`src/rtl/btn_cond_pkg.sv`:
```
// Shared power-control definitions: debounce FSM encoding and default timing constants.
// The power sequencer imports the same package, so both blocks agree on the encoding.
package btn_cond_pkg;

   typedef enum logic [1:0] {
      REL    = 2'd0,
      P_WAIT = 2'd1,
      PRS    = 2'd2,
      R_WAIT = 2'd3
   } btn_state_t;

   localparam int DEF_SYNC_STAGES = 2;
   localparam int DEF_DB_CYCLES   = 65535;
   localparam int DEF_LONG_CYCLES = 1000000;

endpackage

```
`src/rtl/btn_cond_sync_ff.sv`:
```
// Parameterised-depth synchroniser for asynchronous pads; the chain resets to 0.
module sync_ff #(
   parameter int STAGES = 2
) (
   input  logic clk,
   input  logic rst_n,
   input  logic d,
   output logic q
);

   logic [STAGES-1:0] chain;

   always_ff @(posedge clk or negedge rst_n) begin
      if (!rst_n) chain <= '0;
      else        chain <= {chain[STAGES-2:0], d};
   end

   assign q = chain[STAGES-1];

endmodule

```
`src/rtl/btn_cond.sv`:
```
// LCD power push-button conditioner: synchronise, debounce, and emit a clean level
// plus single-cycle press / release / long-press pulses (all registered).
module btn_cond
   import btn_cond_pkg::*;
#(
   parameter int SYNC_STAGES    = DEF_SYNC_STAGES,
   parameter int DB_CYCLES      = DEF_DB_CYCLES,
   parameter int LONG_CYCLES    = DEF_LONG_CYCLES,
   parameter int BTN_ACTIVE_LOW = 0
) (
   input  logic clk,
   input  logic rst_n,
   input  logic btn_raw,
   output logic btn,
   output logic press,
   output logic release_pulse,
   output logic long_press
);

   localparam int DBW = $clog2(DB_CYCLES + 1);
   localparam int HW  = $clog2(LONG_CYCLES + 1);
   localparam logic [DBW-1:0] DB_LAST   = DBW'(DB_CYCLES - 1);
   localparam logic [HW-1:0]  HOLD_LAST = HW'(LONG_CYCLES - 1);
   localparam logic [HW-1:0]  HOLD_MAX  = HW'(LONG_CYCLES);

   logic           pad_pressed;
   logic           btn_s;
   btn_state_t     state;
   logic [DBW-1:0] db_cnt;
   logic [HW-1:0]  hold_cnt;

   assign pad_pressed = (BTN_ACTIVE_LOW != 0) ? ~btn_raw : btn_raw;

   sync_ff #(.STAGES(SYNC_STAGES)) u_sync (
      .clk   (clk),
      .rst_n (rst_n),
      .d     (pad_pressed),
      .q     (btn_s)
   );

   // Acceptance happens on the edge that would bring db_cnt to DB_CYCLES, hence DB_LAST.
   always_ff @(posedge clk or negedge rst_n) begin
      if (!rst_n) begin
         state         <= REL;
         db_cnt        <= '0;
         hold_cnt      <= '0;
         btn           <= 1'b0;
         press         <= 1'b0;
         release_pulse <= 1'b0;
         long_press    <= 1'b0;
      end else begin
         press         <= 1'b0;
         release_pulse <= 1'b0;
         long_press    <= 1'b0;
         unique case (state)
            REL: begin
               db_cnt <= '0;
               if (btn_s) state <= P_WAIT;
            end
            P_WAIT: begin
               if (!btn_s) begin
                  state  <= REL;
                  db_cnt <= '0;
               end else if (db_cnt == DB_LAST) begin
                  state    <= PRS;
                  db_cnt   <= '0;
                  btn      <= 1'b1;
                  press    <= 1'b1;
                  hold_cnt <= '0;
               end else begin
                  db_cnt <= db_cnt + 1'b1;
               end
            end
            PRS: begin
               // The exit edge into R_WAIT still counts as a PRS cycle for the hold timer.
               if (hold_cnt == HOLD_LAST) begin
                  hold_cnt   <= HOLD_MAX;
                  long_press <= 1'b1;
               end else if (hold_cnt != HOLD_MAX) begin
                  hold_cnt <= hold_cnt + 1'b1;
               end
               if (!btn_s) begin
                  state  <= R_WAIT;
                  db_cnt <= '0;
               end
            end
            R_WAIT: begin
               if (btn_s) begin
                  state <= PRS;
               end else if (db_cnt == DB_LAST) begin
                  state         <= REL;
                  db_cnt        <= '0;
                  btn           <= 1'b0;
                  release_pulse <= 1'b1;
                  hold_cnt      <= '0;
               end else begin
                  db_cnt <= db_cnt + 1'b1;
               end
            end
            default: state <= REL;
         endcase
      end
   end

endmodule
```
`config.mk`:
```
export PLATFORM = ihp-sg13g2
export DESIGN_NAME = btn_cond
export DESIGN_NICKNAME = d
export VERILOG_FILES = /design/src/rtl/btn_cond_pkg.sv /design/src/rtl/btn_cond_sync_ff.sv /design/src/rtl/btn_cond.sv
export SDC_FILE = /design/constraint.sdc
export NUM_CORES = 1
export LEC_CHECK = 0
export BUFFER_PORTS_ARGS = -buffer_cell sg13g2_buf_4
export CAP_MARGIN = 20
export CORE_ASPECT_RATIO = 0.75
export CORE_MARGIN = 25
export CORE_UTILIZATION = 40
export DETAILED_ROUTE_END_ITERATION = 7
export PLACE_DENSITY = 0.58
export SKIP_LAST_GASP = 1
export SYNTH_ARGS = -nofsm -noshare
export SYNTH_HDL_FRONTEND = slang
export SYNTH_SLANG_ARGS = --single-unit
export TNS_END_PERCENT = 20
```
`constraint.sdc`:
```
create_clock -name clk -period 3.5 [get_ports clk]
set_input_delay 0.175 -clock clk [delete_from_list [all_inputs] [get_ports clk]]
set_output_delay 0.175 -clock clk [all_outputs]
set_load 0.02 [all_outputs]
```
**After elaboration in Yosys (flattened, before gate mapping)**

Cells that the tools add are included.

- Register bits after elaboration: 44
- Bits of input ports: 3
- Output and inout bits: 4
- Logic and storage cells: 62

- Add/sub/neg operators: 2
- Equality and inequality tests: 15
- Multiplexer cells: 30
- Reductions and logical operators: 7

Operators with widths:

| operator | count |
|---|---|
| 20-bit two-way mux | 5 |
| 16-bit two-way mux | 4 |
| 16-bit case mux with 4 select lines | 1 |
| 20-bit case mux with 3 select lines | 1 |
| 20-bit by 1-bit adder with 20-bit output, second input constant | 1 |
| 20-bit == test, second input constant | 1 |
| 20-bit != test, second input constant | 1 |
| 16-bit by 1-bit adder with 16-bit output, second input constant | 1 |
| 16-bit == test, second input constant | 1 |
| 2-bit two-way mux | 6 |
| 1-bit two-way mux | 11 |
| 2-bit != test, second input constant | 4 |
| 2-bit case mux with 4 select lines | 1 |
| 4-bit AND reduction | 2 |
| 3-bit != test, second input constant | 2 |
| 5-bit AND reduction | 1 |
| 2-bit == test, second input constant | 2 |
| 2-bit by 1-bit != test with 1-bit output, second input constant | 2 |
| 3-bit by 2-bit != test with 1-bit output, second input constant | 1 |
| 3-bit nonzero test | 1 |
| 2-bit by 1-bit == test with 1-bit output, second input constant | 1 |
| 2-bit logical NOT | 1 |
| 1-bit case mux with 2 select lines | 1 |
| 2-bit AND reduction | 1 |
| 2-bit nonzero test | 1 |

**Depth between registers and ports, before layout**

Gate-level depths: netlist of run 1.

- Depth in word-level cells: 4
- Depth in mapped cells: 7
- Gate-level depth less buffers: 5

**By module**

From an unflattened synthesis of run 1, not the netlist that was laid out.

- Cell total of the unflattened synthesis: 269
- Area total of the unflattened synthesis: 4483.3 µm²

Modules (own cells, without submodules):

| module | times used | cells an instance | area each (µm²) | sequential area each (µm²) |
|---|---|---|---|---|
| btn_cond | 1 | 267 | 4385.3 | 2057.5 |
| sync_ff | 1 | 2 | 98.0 | 98.0 |

**Least setup slack after synthesis of run 1**

Ideal clock, no wire load.

- Kind: flip-flop to flip-flop
- From: register db_cnt[5]
- To: register db_cnt[4]
- Library setup time: 0.119 ns
- Arrival: 1.205 ns
- Data required time: 3.381 ns
- Slack: 2.176 ns
- Cell stages (with the launch flop): 8
- Path buffers: 2
- Clock period less this slack: 1.324 ns
- Path through: dfrbpq_1 nand4_1 nor4_2 a21o_1 buf_8 buf_16 o21ai_1 a21o_1

- Word-level cells in the longest chain between the ends: 4
- Elaborated cells on any way between the ends: 5
- Those cells by class: eq/ne: 1; mux: 4

RTL lines:

| item | line | source |
|---|---|---|
| start: declaration | btn_cond.sv:29 | `logic [DBW-1:0] db_cnt;` |
| start signal: assignment | btn_cond.sv:71 | `db_cnt <= db_cnt + 1'b1;` |
| start signal: assignment | btn_cond.sv:97 | `db_cnt <= db_cnt + 1'b1;` |
| 16-bit == test (*) | btn_cond.sv:64, btn_cond.sv:90 |  |
| 16-bit two-way mux (*) | btn_cond.sv:64, btn_cond.sv:90 |  |
| 16-bit two-way mux (on tied branches) | btn_cond.sv:88, btn_cond.sv:61 |  |
| 16-bit case mux with 4 select lines (*) | btn_cond.sv:55 | `unique case (state)` |

Every way passes the cells marked *; elsewhere a longest branch is shown, timed or not. The select of a mux whose other input is x is not followed.
A chain may end at the register's enable or synchronous reset.

**Final worst setup path of run 1**

- From: register db_cnt[5]
- To: register db_cnt[9]

- Word-level cells in the longest chain between the ends: 4
- Elaborated cells on any way between the ends: 6
- Those cells by class: add/sub: 1; eq/ne: 1; mux: 4

RTL lines:

| item | line |
|---|---|
| 16-bit by 1-bit adder with 16-bit output or 16-bit == test (tied branches) | -- |
| 16-bit two-way mux (*) | btn_cond.sv:64, btn_cond.sv:90 |
| 16-bit two-way mux (on tied branches) | btn_cond.sv:88, btn_cond.sv:61 |
| 16-bit case mux with 4 select lines (*) | btn_cond.sv:55 |

Marked as above.

==> results of run 1 <==
-- area by class of cell --
cell class	instances	area (um2)
clock inverters	4	21.8
fillers	623	5800
clock buffers	9	131
inverters	13	70.8
flip-flops and latches	44	2160
repair buffers	20	198
multi-input cells	177	1890
-- cell usage in the layout, fill, tap and decap left out, types with 3 or more instances in the layout --
cell,instances
o21ai_1,19
and4_1,4
and3_1,3
mux2_1,7
nand2b_1,5
a21o_1,14
and2_1,7
buf_1,13
xor2_1,11
nor4_1,11
nand2_1,10
a221oi_1,4
nor3_1,9
nor2b_1,3
nand3b_1,3
a21oi_1,4
nand3_1,17
dfrbpq_1,44
nor2_1,23
nand4_1,14
buf_4,15
inv_1,17
-- power breakdown --
| part | switching (mW) | internal (mW) | total [mW] |
|---|---|---|---|
| registers | 0.00202 | 0.679 | 0.681 |
| clock network | 0.115 | 0.0979 | 0.213 |
| logic | 0.0126 | 0.00663 | 0.0192 |
| total | 0.129 | 0.784 | 0.913 |
-- what timing repair did --
action | CTS | global route
hold buffers | 0 | 1
endpoints found under the setup margin | 0 | 0
endpoints found under the hold margin | 0 | 1
-- cells by family (layout without fill, tap and decap cells) --
kind of cell	after synthesis	in the layout	synth area share
AND/OR/NAND/NOR	116	116	0.266
flip-flops	44	44	0.509
AO/OA/AOI/OAI	41	41	0.105
buffers and inverters	20	46	0.0454
XOR/XNOR	13	13	0.0446
multiplexers	7	7	0.0300
-- path summary, 6_finish.rpt --
check	depth (start not counted)	startpoint	slack, ns	endpoint
max	6	db_cnt[5]	1.82	db_cnt[9]
min	1	rst_n	0.14	hold_cnt[10]
max reg2reg	6	db_cnt[5]	1.82	db_cnt[9]
min reg2reg	0	u_sync.chain[0]	0.20	u_sync.chain[1]
max in group asynchronous	3	rst_n	2.81	press
min in group clk	0	u_sync.chain[0]	0.20	u_sync.chain[1]
-- cells in the mapped netlist, drive strengths merged (5+ instances only) --
master,number
dfrbpq,44
nor2,23
o21ai,19
nand3,17
a21o,14
nand4,14
inv,13
nor4,13
nand2,11
xor2,11
nor3,10
and2,7
buf,7
mux2,7
nand2b,5
-- through the flow --
step,std cells,power [mW]
2_1_floorplan,241,0.702
3_3_place_gp,253,0.709
3_5_place_dp,253,0.709
4_1_cts,266,0.919
5_1_grt,267,0.940
6_report,267,0.913
-- worst max-delay path, stage by stage (launching register included) --
cell and delay [ns]:
dfrbpq_1 0.23, nand4_1 0.27, nor4_2 0.35, a21o_1 0.29, buf_1 0.21, o21ai_1 0.11, a21o_1 0.13
-- flip-flops by register name (all words and copies together) (netlist names) --
signal         flops
u_sync.chain       2
state              2
hold_cnt          20
release_pulse      1
db_cnt            16
btn                1
press              1
long_press         1
-- per-layer routing --
metal   routed length (um)  GRT usage
Metal2                3030     0.0874
Metal3                3460     0.0748
Metal4                  40          0
Metal5                   0          0
==> out/metrics.cfg, run 1 <==
[outcome]
status=completed

[timing]
tns_ns=0
fin_crit_sh=0.481
finalSetupViolCount=0
worst_slack_ns=1.82
layout_min_cycle_time_ns=1.68
fanout_violations=0
finalMaxSlewViolations=0
finalClockSkew_ns=0.00472
tightest_slew_ns=0.410
slew_headroom=0.837
hold_violations=0
rsz0062_at_grt=false
whs_ns=0.141
max_freq_ghz=0.594

[logic_synthesis]
syn_avg_cell_area_um2=17.6
ys_warn_count=1
synth_cell_types=31
netlist.area_leader.share=0.509
synth_nets=244
synth_top_area_cell=dfrbpq_1
ys_seq_area_frac=0.509
synth_area_leaders=dfrbpq_1, a21o_1, o21ai_1
netlist_area_um2=4230
synthFlopType=dfrbpq_1
syn_inst=241
synth-seq-cells=44

[die]
coreArea_um2=10300
die_y_um=139
nWellTaps=0
rows=23
ios=7
initial_core_util=0.412
dieWidth_um=169
die-area_um2=23500

[global_routing]
track_usage=0.0403
grt-ovfl-total=0
grt_pass1_vias=1863
grt_first_pass_wirelength_um=10900
grt_max_degree=9
antenna_found_initial=0

[routing]
num_vias=1777
wl_per_cell_um=24.5
avgViaCountPerCell=6.66
drt_first_pass_iters=4
initialDrtViolationCount=85
final_antenna_net_count=0
drt_wl_total_um=6530
drc=0

[clock_network]
clock_sinks=44
cts_tree=done
numCtsBuffers=9
clkTransAtPathRegs_ns=0.05
cts_setup_buffers=0
insertion_delay_ns=0.23
clockBufferDepth=2
ctsResizeCount=0
cts-htree-levels=3
clockRootBuffer=buf_4

[worst_setup_path]
cp_data_required_time_ns=3.62
worstSetupPathType=flop to flop
worstSetupEndpointType=flop
crit_fanout=8
worst_setup_path_start_kind=flop
cp.arrival_ns=1.81

[power_and_ir_drop]
power_density_nw_per_um2=205
p_leak_nw=378
vdd.ir_drop.worst_mv=1.68

[run]
maxCapViolCount=0

[final_layout]
post-route-util=0.435
antennaDiodeCount=0
drive_gt1_frac=0.0749
fin_area_um2=4460
nNetsFinal=268
area_growth_pct=5.40

[placed_design]
io_buffer_count=6
hpwl_um=4780
pre_cts_ws_ns=1.82
place_area_um2=4290
place_congestion=0.471

[hold_path]
hold_path.class=primary input to async pin

Note: power is estimated with default switching activity, not from simulation.
==> inputs of run 2 (changes only) <==
--- a/config.mk
+++ b/config.mk
@@ -11,7 +11,7 @@
 export CORE_MARGIN = 25
 export CORE_UTILIZATION = 40
 export DETAILED_ROUTE_END_ITERATION = 7
-export PLACE_DENSITY = 0.58
+export PLACE_DENSITY = 0.6
 export SKIP_LAST_GASP = 1
 export SYNTH_ARGS = -nofsm -noshare
 export SYNTH_HDL_FRONTEND = slang
==> constraint.sdc (replaced) <==
create_clock -name clk -period 1.5 [get_ports clk]
set_input_delay 0.075 -clock clk [delete_from_list [all_inputs] [get_ports clk]]
set_output_delay 0.075 -clock clk [all_outputs]
set_load 0.02 [all_outputs]
==> out/metrics.cfg, run 2 (synthesized netlist as in run 1, its figures left out) <==
[routing]
drt_wl_total_um=7030  ; was 6530 um
final_antenna_net_count=0  ; unchanged
drc=0  ; unchanged
wl_per_cell_um=24.5  ; about the same
initialDrtViolationCount=85  ; unchanged
num_vias=1891  ; was 1777
avgViaCountPerCell=6.59  ; was 6.66
drt_first_pass_iters=4  ; unchanged

[timing]
slew_headroom=0.852  ; was 0.837
finalMaxSlewViolations=0  ; unchanged
rsz0062_at_grt=false  ; unchanged
hold_violations=0  ; unchanged
whs_ns=0.0515  ; was 0.141 ns
finalClockSkew_ns=0.00859  ; was 0.00472 ns
max_freq_ghz=0.724  ; was 0.594 GHz
tightest_slew_ns=0.371  ; was 0.410 ns
fin_crit_sh=0.920  ; was 0.481
fanout_violations=0  ; unchanged
tns_ns=0  ; unchanged
layout_min_cycle_time_ns=1.38  ; was 1.68 ns
finalSetupViolCount=0  ; unchanged

[hold_path]
hold_path.class=primary input to async pin  ; unchanged

[final_layout]
ff_latch_area_um2=2160  ; unchanged
drive_gt1_frac=0.0801  ; was 0.0749
largest-register=hold_cnt  ; unchanged
reg_top3=hold_cnt: 20 flops, db_cnt: 16 flops  ; unchanged
fillers=633  ; was 623
area_growth_pct=9.30  ; was 5.40%
post-route-util=0.451  ; was 0.435
nNetsFinal=288  ; was 268
antennaDiodeCount=0  ; unchanged
layout_commonest_cell=dfrbpq_1  ; unchanged
multiInputGateArea_um2=1890  ; unchanged
largest_reg_flops=20  ; unchanged
final_cell_mix=dfrbpq_1, buf_1, nor2_1  ; was dfrbpq_1, nor2_1, o21ai_1

[power_and_ir_drop]
p_seq_frac=0.744  ; was 0.746
combPwrFrac=0.024  ; was 0.021
switching_share=0.143  ; was 0.142
power_density_nw_per_um2=462  ; was 205 nW/um2
vdd.ir_drop.worst_mv=6.68  ; was 1.68 mV
power_frac_clock=0.233  ; about the same
power.internal_mw=1.83  ; was 784 uW
p_leak_nw=364  ; was 378 nW
p_sw_uw=305  ; was 129 uW

[clock_network]
numCtsBuffers=9  ; unchanged
clkTransAtPathRegs_ns=0.05  ; about the same
cts_setup_buffers=0  ; unchanged
clockBufferDepth=2  ; unchanged
clockRootBuffer=buf_4  ; unchanged
cts_tree=done  ; unchanged
cts-htree-levels=3  ; unchanged
ctsResizeCount=0  ; unchanged
insertion_delay_ns=0.24  ; was 0.23 ns
clock_sinks=44  ; unchanged

[global_routing]
grt_first_pass_wirelength_um=11800  ; was 10900 um
grt_max_degree=9  ; unchanged
grt_pass1_vias=2024  ; was 1863
track_usage=0.0431  ; was 0.0403
antenna_found_initial=0  ; unchanged
grt-ovfl-total=0  ; unchanged

[worst_setup_path]
worst_setup_path_start_kind=flop  ; unchanged
path_cells=nand4_1 -> nor4_2 -> a21o_1 -> buf_8 -> o21ai_1 -> a21o_1  ; was nand4_1 -> nor4_2 -> a21o_1 -> buf_1 -> o21ai_1 -> a21o_1
critPathMaxStageDelay_ns=0.28  ; was 0.35 ns
cp_common_cell=a21o_1  ; unchanged
cp_data_required_time_ns=1.62  ; was 3.62 ns
slowest_stage=a21o_1  ; was nor4_2
cp.arrival_ns=1.50  ; was 1.81 ns
worstSetupEndpointType=flop  ; unchanged
crit_fanout=8  ; unchanged
worstSetupPathType=flop to flop  ; unchanged

[outcome]
status=completed  ; unchanged

[placed_design]
place_congestion=0.466  ; was 0.471
io_buffer_count=6  ; unchanged
hpwl_um=5180  ; was 4780 um

[die]
nWellTaps=0  ; unchanged
die-area_um2=23500  ; unchanged
rows=23  ; unchanged
initial_core_util=0.412  ; unchanged
ios=7  ; unchanged
dieWidth_um=169  ; unchanged
die_y_um=139  ; unchanged
coreArea_um2=10300  ; unchanged

[run]
maxCapViolCount=0  ; unchanged

run 2: cell count changes in the layout (fill, tap and decap cells not counted), sizes merged:
cell,before,now
buf,28,48
run 2: timing repair:
item | in CTS | in global routing
endpoints found under the setup margin | 0 | 0
endpoints found under the hold margin | 1 | 0
hold buffers | 1 | 0
run 2: cell type report:
type	count	area share
flip-flops and latches	44	0.466
multi-input cells	177	0.407
repair buffers	40	0.0784
clock buffers	9	0.0282
inverters	13	0.0153
clock inverters	4	0.00471
run 2: final timing paths:
check                                     start              end  depth (start not counted)  slack [ns]
worst max-delay path                  db_cnt[5]        db_cnt[9]                          6        0.12
worst min-delay path                      rst_n     hold_cnt[13]                          1        0.05
worst max register to register        db_cnt[5]        db_cnt[9]                          6        0.12
worst min register to register  u_sync.chain[0]  u_sync.chain[1]                          0        0.20
max in group asynchronous                 rst_n        db_cnt[7]                          3        1.05
min in group clk                u_sync.chain[0]  u_sync.chain[1]                          0        0.20
run 2: routing by layer:
metal | wire [um] | global-route usage | vias to the layer above
Metal5 | 0 | 0 | -
Metal1 | - | - | 997
Metal4 | 122 | 0 | 0
Metal3 | 3690 | 0.0812 | 19
Metal2 | 3220 | 0.0918 | 875
run 2: metrics by stage:
stage	std cells	area [um2]	setup slack (ns)	power [mW]
after floorplan	241	4230	0.176	1.64
after global placement	273	4460	0.174	1.66
after detailed placement	273	4460	0.146	1.66
after CTS	287	4630	0.125	2.15
after global routing	287	4630	0.00249	2.20
final	287	4630	0.120	2.14
run 2: power groups by stage:
stage | Combinational (mW) | Sequential (mW) | Clock [mW]
after floorplan | 0.0277 | 1.61 | 0
after global placement | 0.0491 | 1.61 | 0
after detailed placement | 0.0491 | 1.61 | 0
after CTS | 0.0513 | 1.59 | 0.512
after global routing | 0.0565 | 1.59 | 0.559
final | 0.0504 | 1.59 | 0.498
run 2: critical path, delay by kind of cell, from the launching register on:
kind / cells / cell delay (ns)
DFF: 1 / 0.24
buffers and inverters: 1 / 0.13
AOI/OAI and AO/OA: 3 / 0.47
and+or+nand+nor: 2 / 0.42
==> inputs of run 3 (changes only) <==
--- a/config.mk
+++ b/config.mk
@@ -11,7 +11,7 @@
 export CORE_MARGIN = 25
 export CORE_UTILIZATION = 40
 export DETAILED_ROUTE_END_ITERATION = 7
-export PLACE_DENSITY = 0.6
+export PLACE_DENSITY = 0.59
 export SKIP_LAST_GASP = 1
 export SYNTH_ARGS = -nofsm -noshare
 export SYNTH_HDL_FRONTEND = slang
==> out/metrics.cfg, run 3 (synthesized netlist as in run 1, its figures left out) <==
[die]
die-area_um2=23500  ; unchanged
ios=7  ; unchanged
rows=23  ; unchanged
nWellTaps=0  ; unchanged
die_y_um=139  ; unchanged
coreArea_um2=10300  ; unchanged
dieWidth_um=169  ; unchanged
initial_core_util=0.412  ; unchanged

[final_layout]
post-route-util=0.456  ; was 0.451
reg_top3=hold_cnt: 20 flops, db_cnt: 16 flops  ; unchanged
antennaDiodeCount=0  ; unchanged
layout_commonest_cell=dfrbpq_1  ; unchanged
final_cell_mix=dfrbpq_1, buf_1, nor2_1  ; unchanged
largest_reg_flops=20  ; unchanged
drive_gt1_frac=0.0941  ; was 0.0801
largest-register=hold_cnt  ; unchanged
nNetsFinal=288  ; unchanged
fin_area_um2=4680  ; was 4630 um2
area_growth_pct=10.5  ; was 9.30%

[routing]
drt_first_pass_iters=4  ; unchanged
wl_metal4_um=77  ; was 122 um
wl_metal2_um=3000  ; was 3220 um
dr_wl_metal3_um=3570  ; was 3690 um
wl_per_cell_um=23.2  ; was 24.5 um
num_vias=1877  ; was 1891
initialDrtViolationCount=119  ; was 85
final_antenna_net_count=0  ; unchanged
drt_wl_total_um=6650  ; was 7030 um
drc=0  ; unchanged
avgViaCountPerCell=6.54  ; was 6.59

[clock_network]
cts-htree-levels=3  ; unchanged
clockRootBuffer=buf_4  ; unchanged
clkTransAtPathRegs_ns=0.05  ; about the same
clock_sinks=44  ; unchanged
cts_tree=done  ; unchanged
insertion_delay_ns=0.23  ; was 0.24 ns
clockBufferDepth=2  ; unchanged
numCtsBuffers=9  ; unchanged

[worst_setup_path]
path_cells=nand4_1 -> nor4_1 -> nand4_1 -> buf_1 -> nand4_1 -> mux2_1  ; was nand4_1 -> nor4_2 -> a21o_1 -> buf_8 -> o21ai_1 -> a21o_1
slowest_stage=nor4_1  ; was a21o_1
critPathMaxStageDelay_ns=0.23  ; was 0.28 ns
r2r_slack_ns=0.15  ; was 0.12 ns
crit_fanout=4  ; was 8
worst_setup_path_start_kind=flop  ; unchanged
worstSetupEndpointType=flop  ; unchanged
worstSetupPathType=flop to flop  ; unchanged
cp.arrival_ns=1.47  ; was 1.50 ns
cp_common_cell=nand4_1  ; was a21o_1
cp_data_required_time_ns=1.62  ; about the same

[global_routing]
antenna_found_initial=0  ; unchanged
grt_first_pass_wirelength_um=11000  ; was 11800 um
grt_pass1_vias=1947  ; was 2024
grt_max_degree=9  ; unchanged
grt-ovfl-total=0  ; unchanged
track_usage=0.0402  ; was 0.0431

[timing]
worst_slack_ns=0.154  ; was 0.120 ns
finalClockSkew_ns=0.00701  ; was 0.00859 ns
tns_ns=0  ; unchanged
finalMaxSlewViolations=0  ; unchanged
finalSetupViolCount=0  ; unchanged
fin_crit_sh=0.897  ; was 0.920
fanout_violations=0  ; unchanged
hold_violations=0  ; unchanged
layout_min_cycle_time_ns=1.35  ; was 1.38 ns
rsz0062_at_grt=false  ; unchanged
max_freq_ghz=0.743  ; was 0.724 GHz
tightest_slew_ns=0.391  ; was 0.371 ns
slew_headroom=0.844  ; was 0.852

[placed_design]
place_congestion=0.472  ; was 0.466
hpwl_um=4960  ; was 5180 um
io_buffer_count=6  ; unchanged
pre_cts_ws_ns=0.0909  ; was 0.146 ns
place_area_um2=4490  ; was 4460 um2

[power_and_ir_drop]
vdd.ir_drop.worst_mv=8.99  ; was 6.68 mV
power_density_nw_per_um2=455  ; was 462 nW/um2
p_leak_nw=372  ; was 364 nW
power_mw=2.13  ; was 2.14 mW

[outcome]
status=completed  ; unchanged

[hold_path]
hold_path.class=primary input to async pin  ; unchanged

[run]
maxCapViolCount=0  ; unchanged

-- run 3: changes by cell type in the layout (fill, tap and decap cells not counted) --
| cell | delta |
|---|---|
| buf_1 | -4 |
| buf_8 | +3 |
| buf_2 | +1 |
-- run 3: worst paths after layout --
kind,startpoint,endpoint,depth (start not counted)
max,hold_cnt[18],hold_cnt[7],6
min,rst_n,db_cnt[2],1
max reg2reg,hold_cnt[18],hold_cnt[7],6
min reg2reg,u_sync.chain[0],u_sync.chain[1],0
max in group asynchronous,rst_n,u_sync.chain[1],3
min in group clk,u_sync.chain[0],u_sync.chain[1],0
-- run 3: layer usage --
layer,part of all wire,global-route usage,up-vias
Metal1,-,-,996
Metal2,0.45,0.0827,857
Metal3,0.54,0.0781,24
Metal4,0.012,0,0
Metal5,0,0,-
-- run 3: timing repair --
item | CTS | global route
hold buffers | 1 | 0
endpoints found under the setup margin | 0 | 10
endpoints found under the hold margin | 1 | 0
resized for setup | 0 | 0
setup buffers | 0 | 2
-- run 3: power by group --
part,internal [mW],switching (mW)
sequential,1.58,0.00463
clock,0.229,0.263
combinational,0.0172,0.0304
-- run 3: cell type report --
cell class,count,area (um2)
multi-input combinational,177,1890
fill,593,5590
clock buffer,9,131
timing repair buffer,40,414
clock inverter,4,21.8
inverter,13,70.8
sequential,44,2160
-- run 3: worst max-delay path, delay by kind of cell (launching register included) --
family	cells	cell delay [ns]
mux	1	0.16
buf+inv	1	0.15
simple gates	4	0.71
flops	1	0.22
-- run 3: through the flow --
step	hold slack, ns	cells
floorplan	0.107	241
global placement	0.167	271
detailed placement	0.167	271
CTS	0.0374	285
global route	0.0240	287
finish	0.0480	287
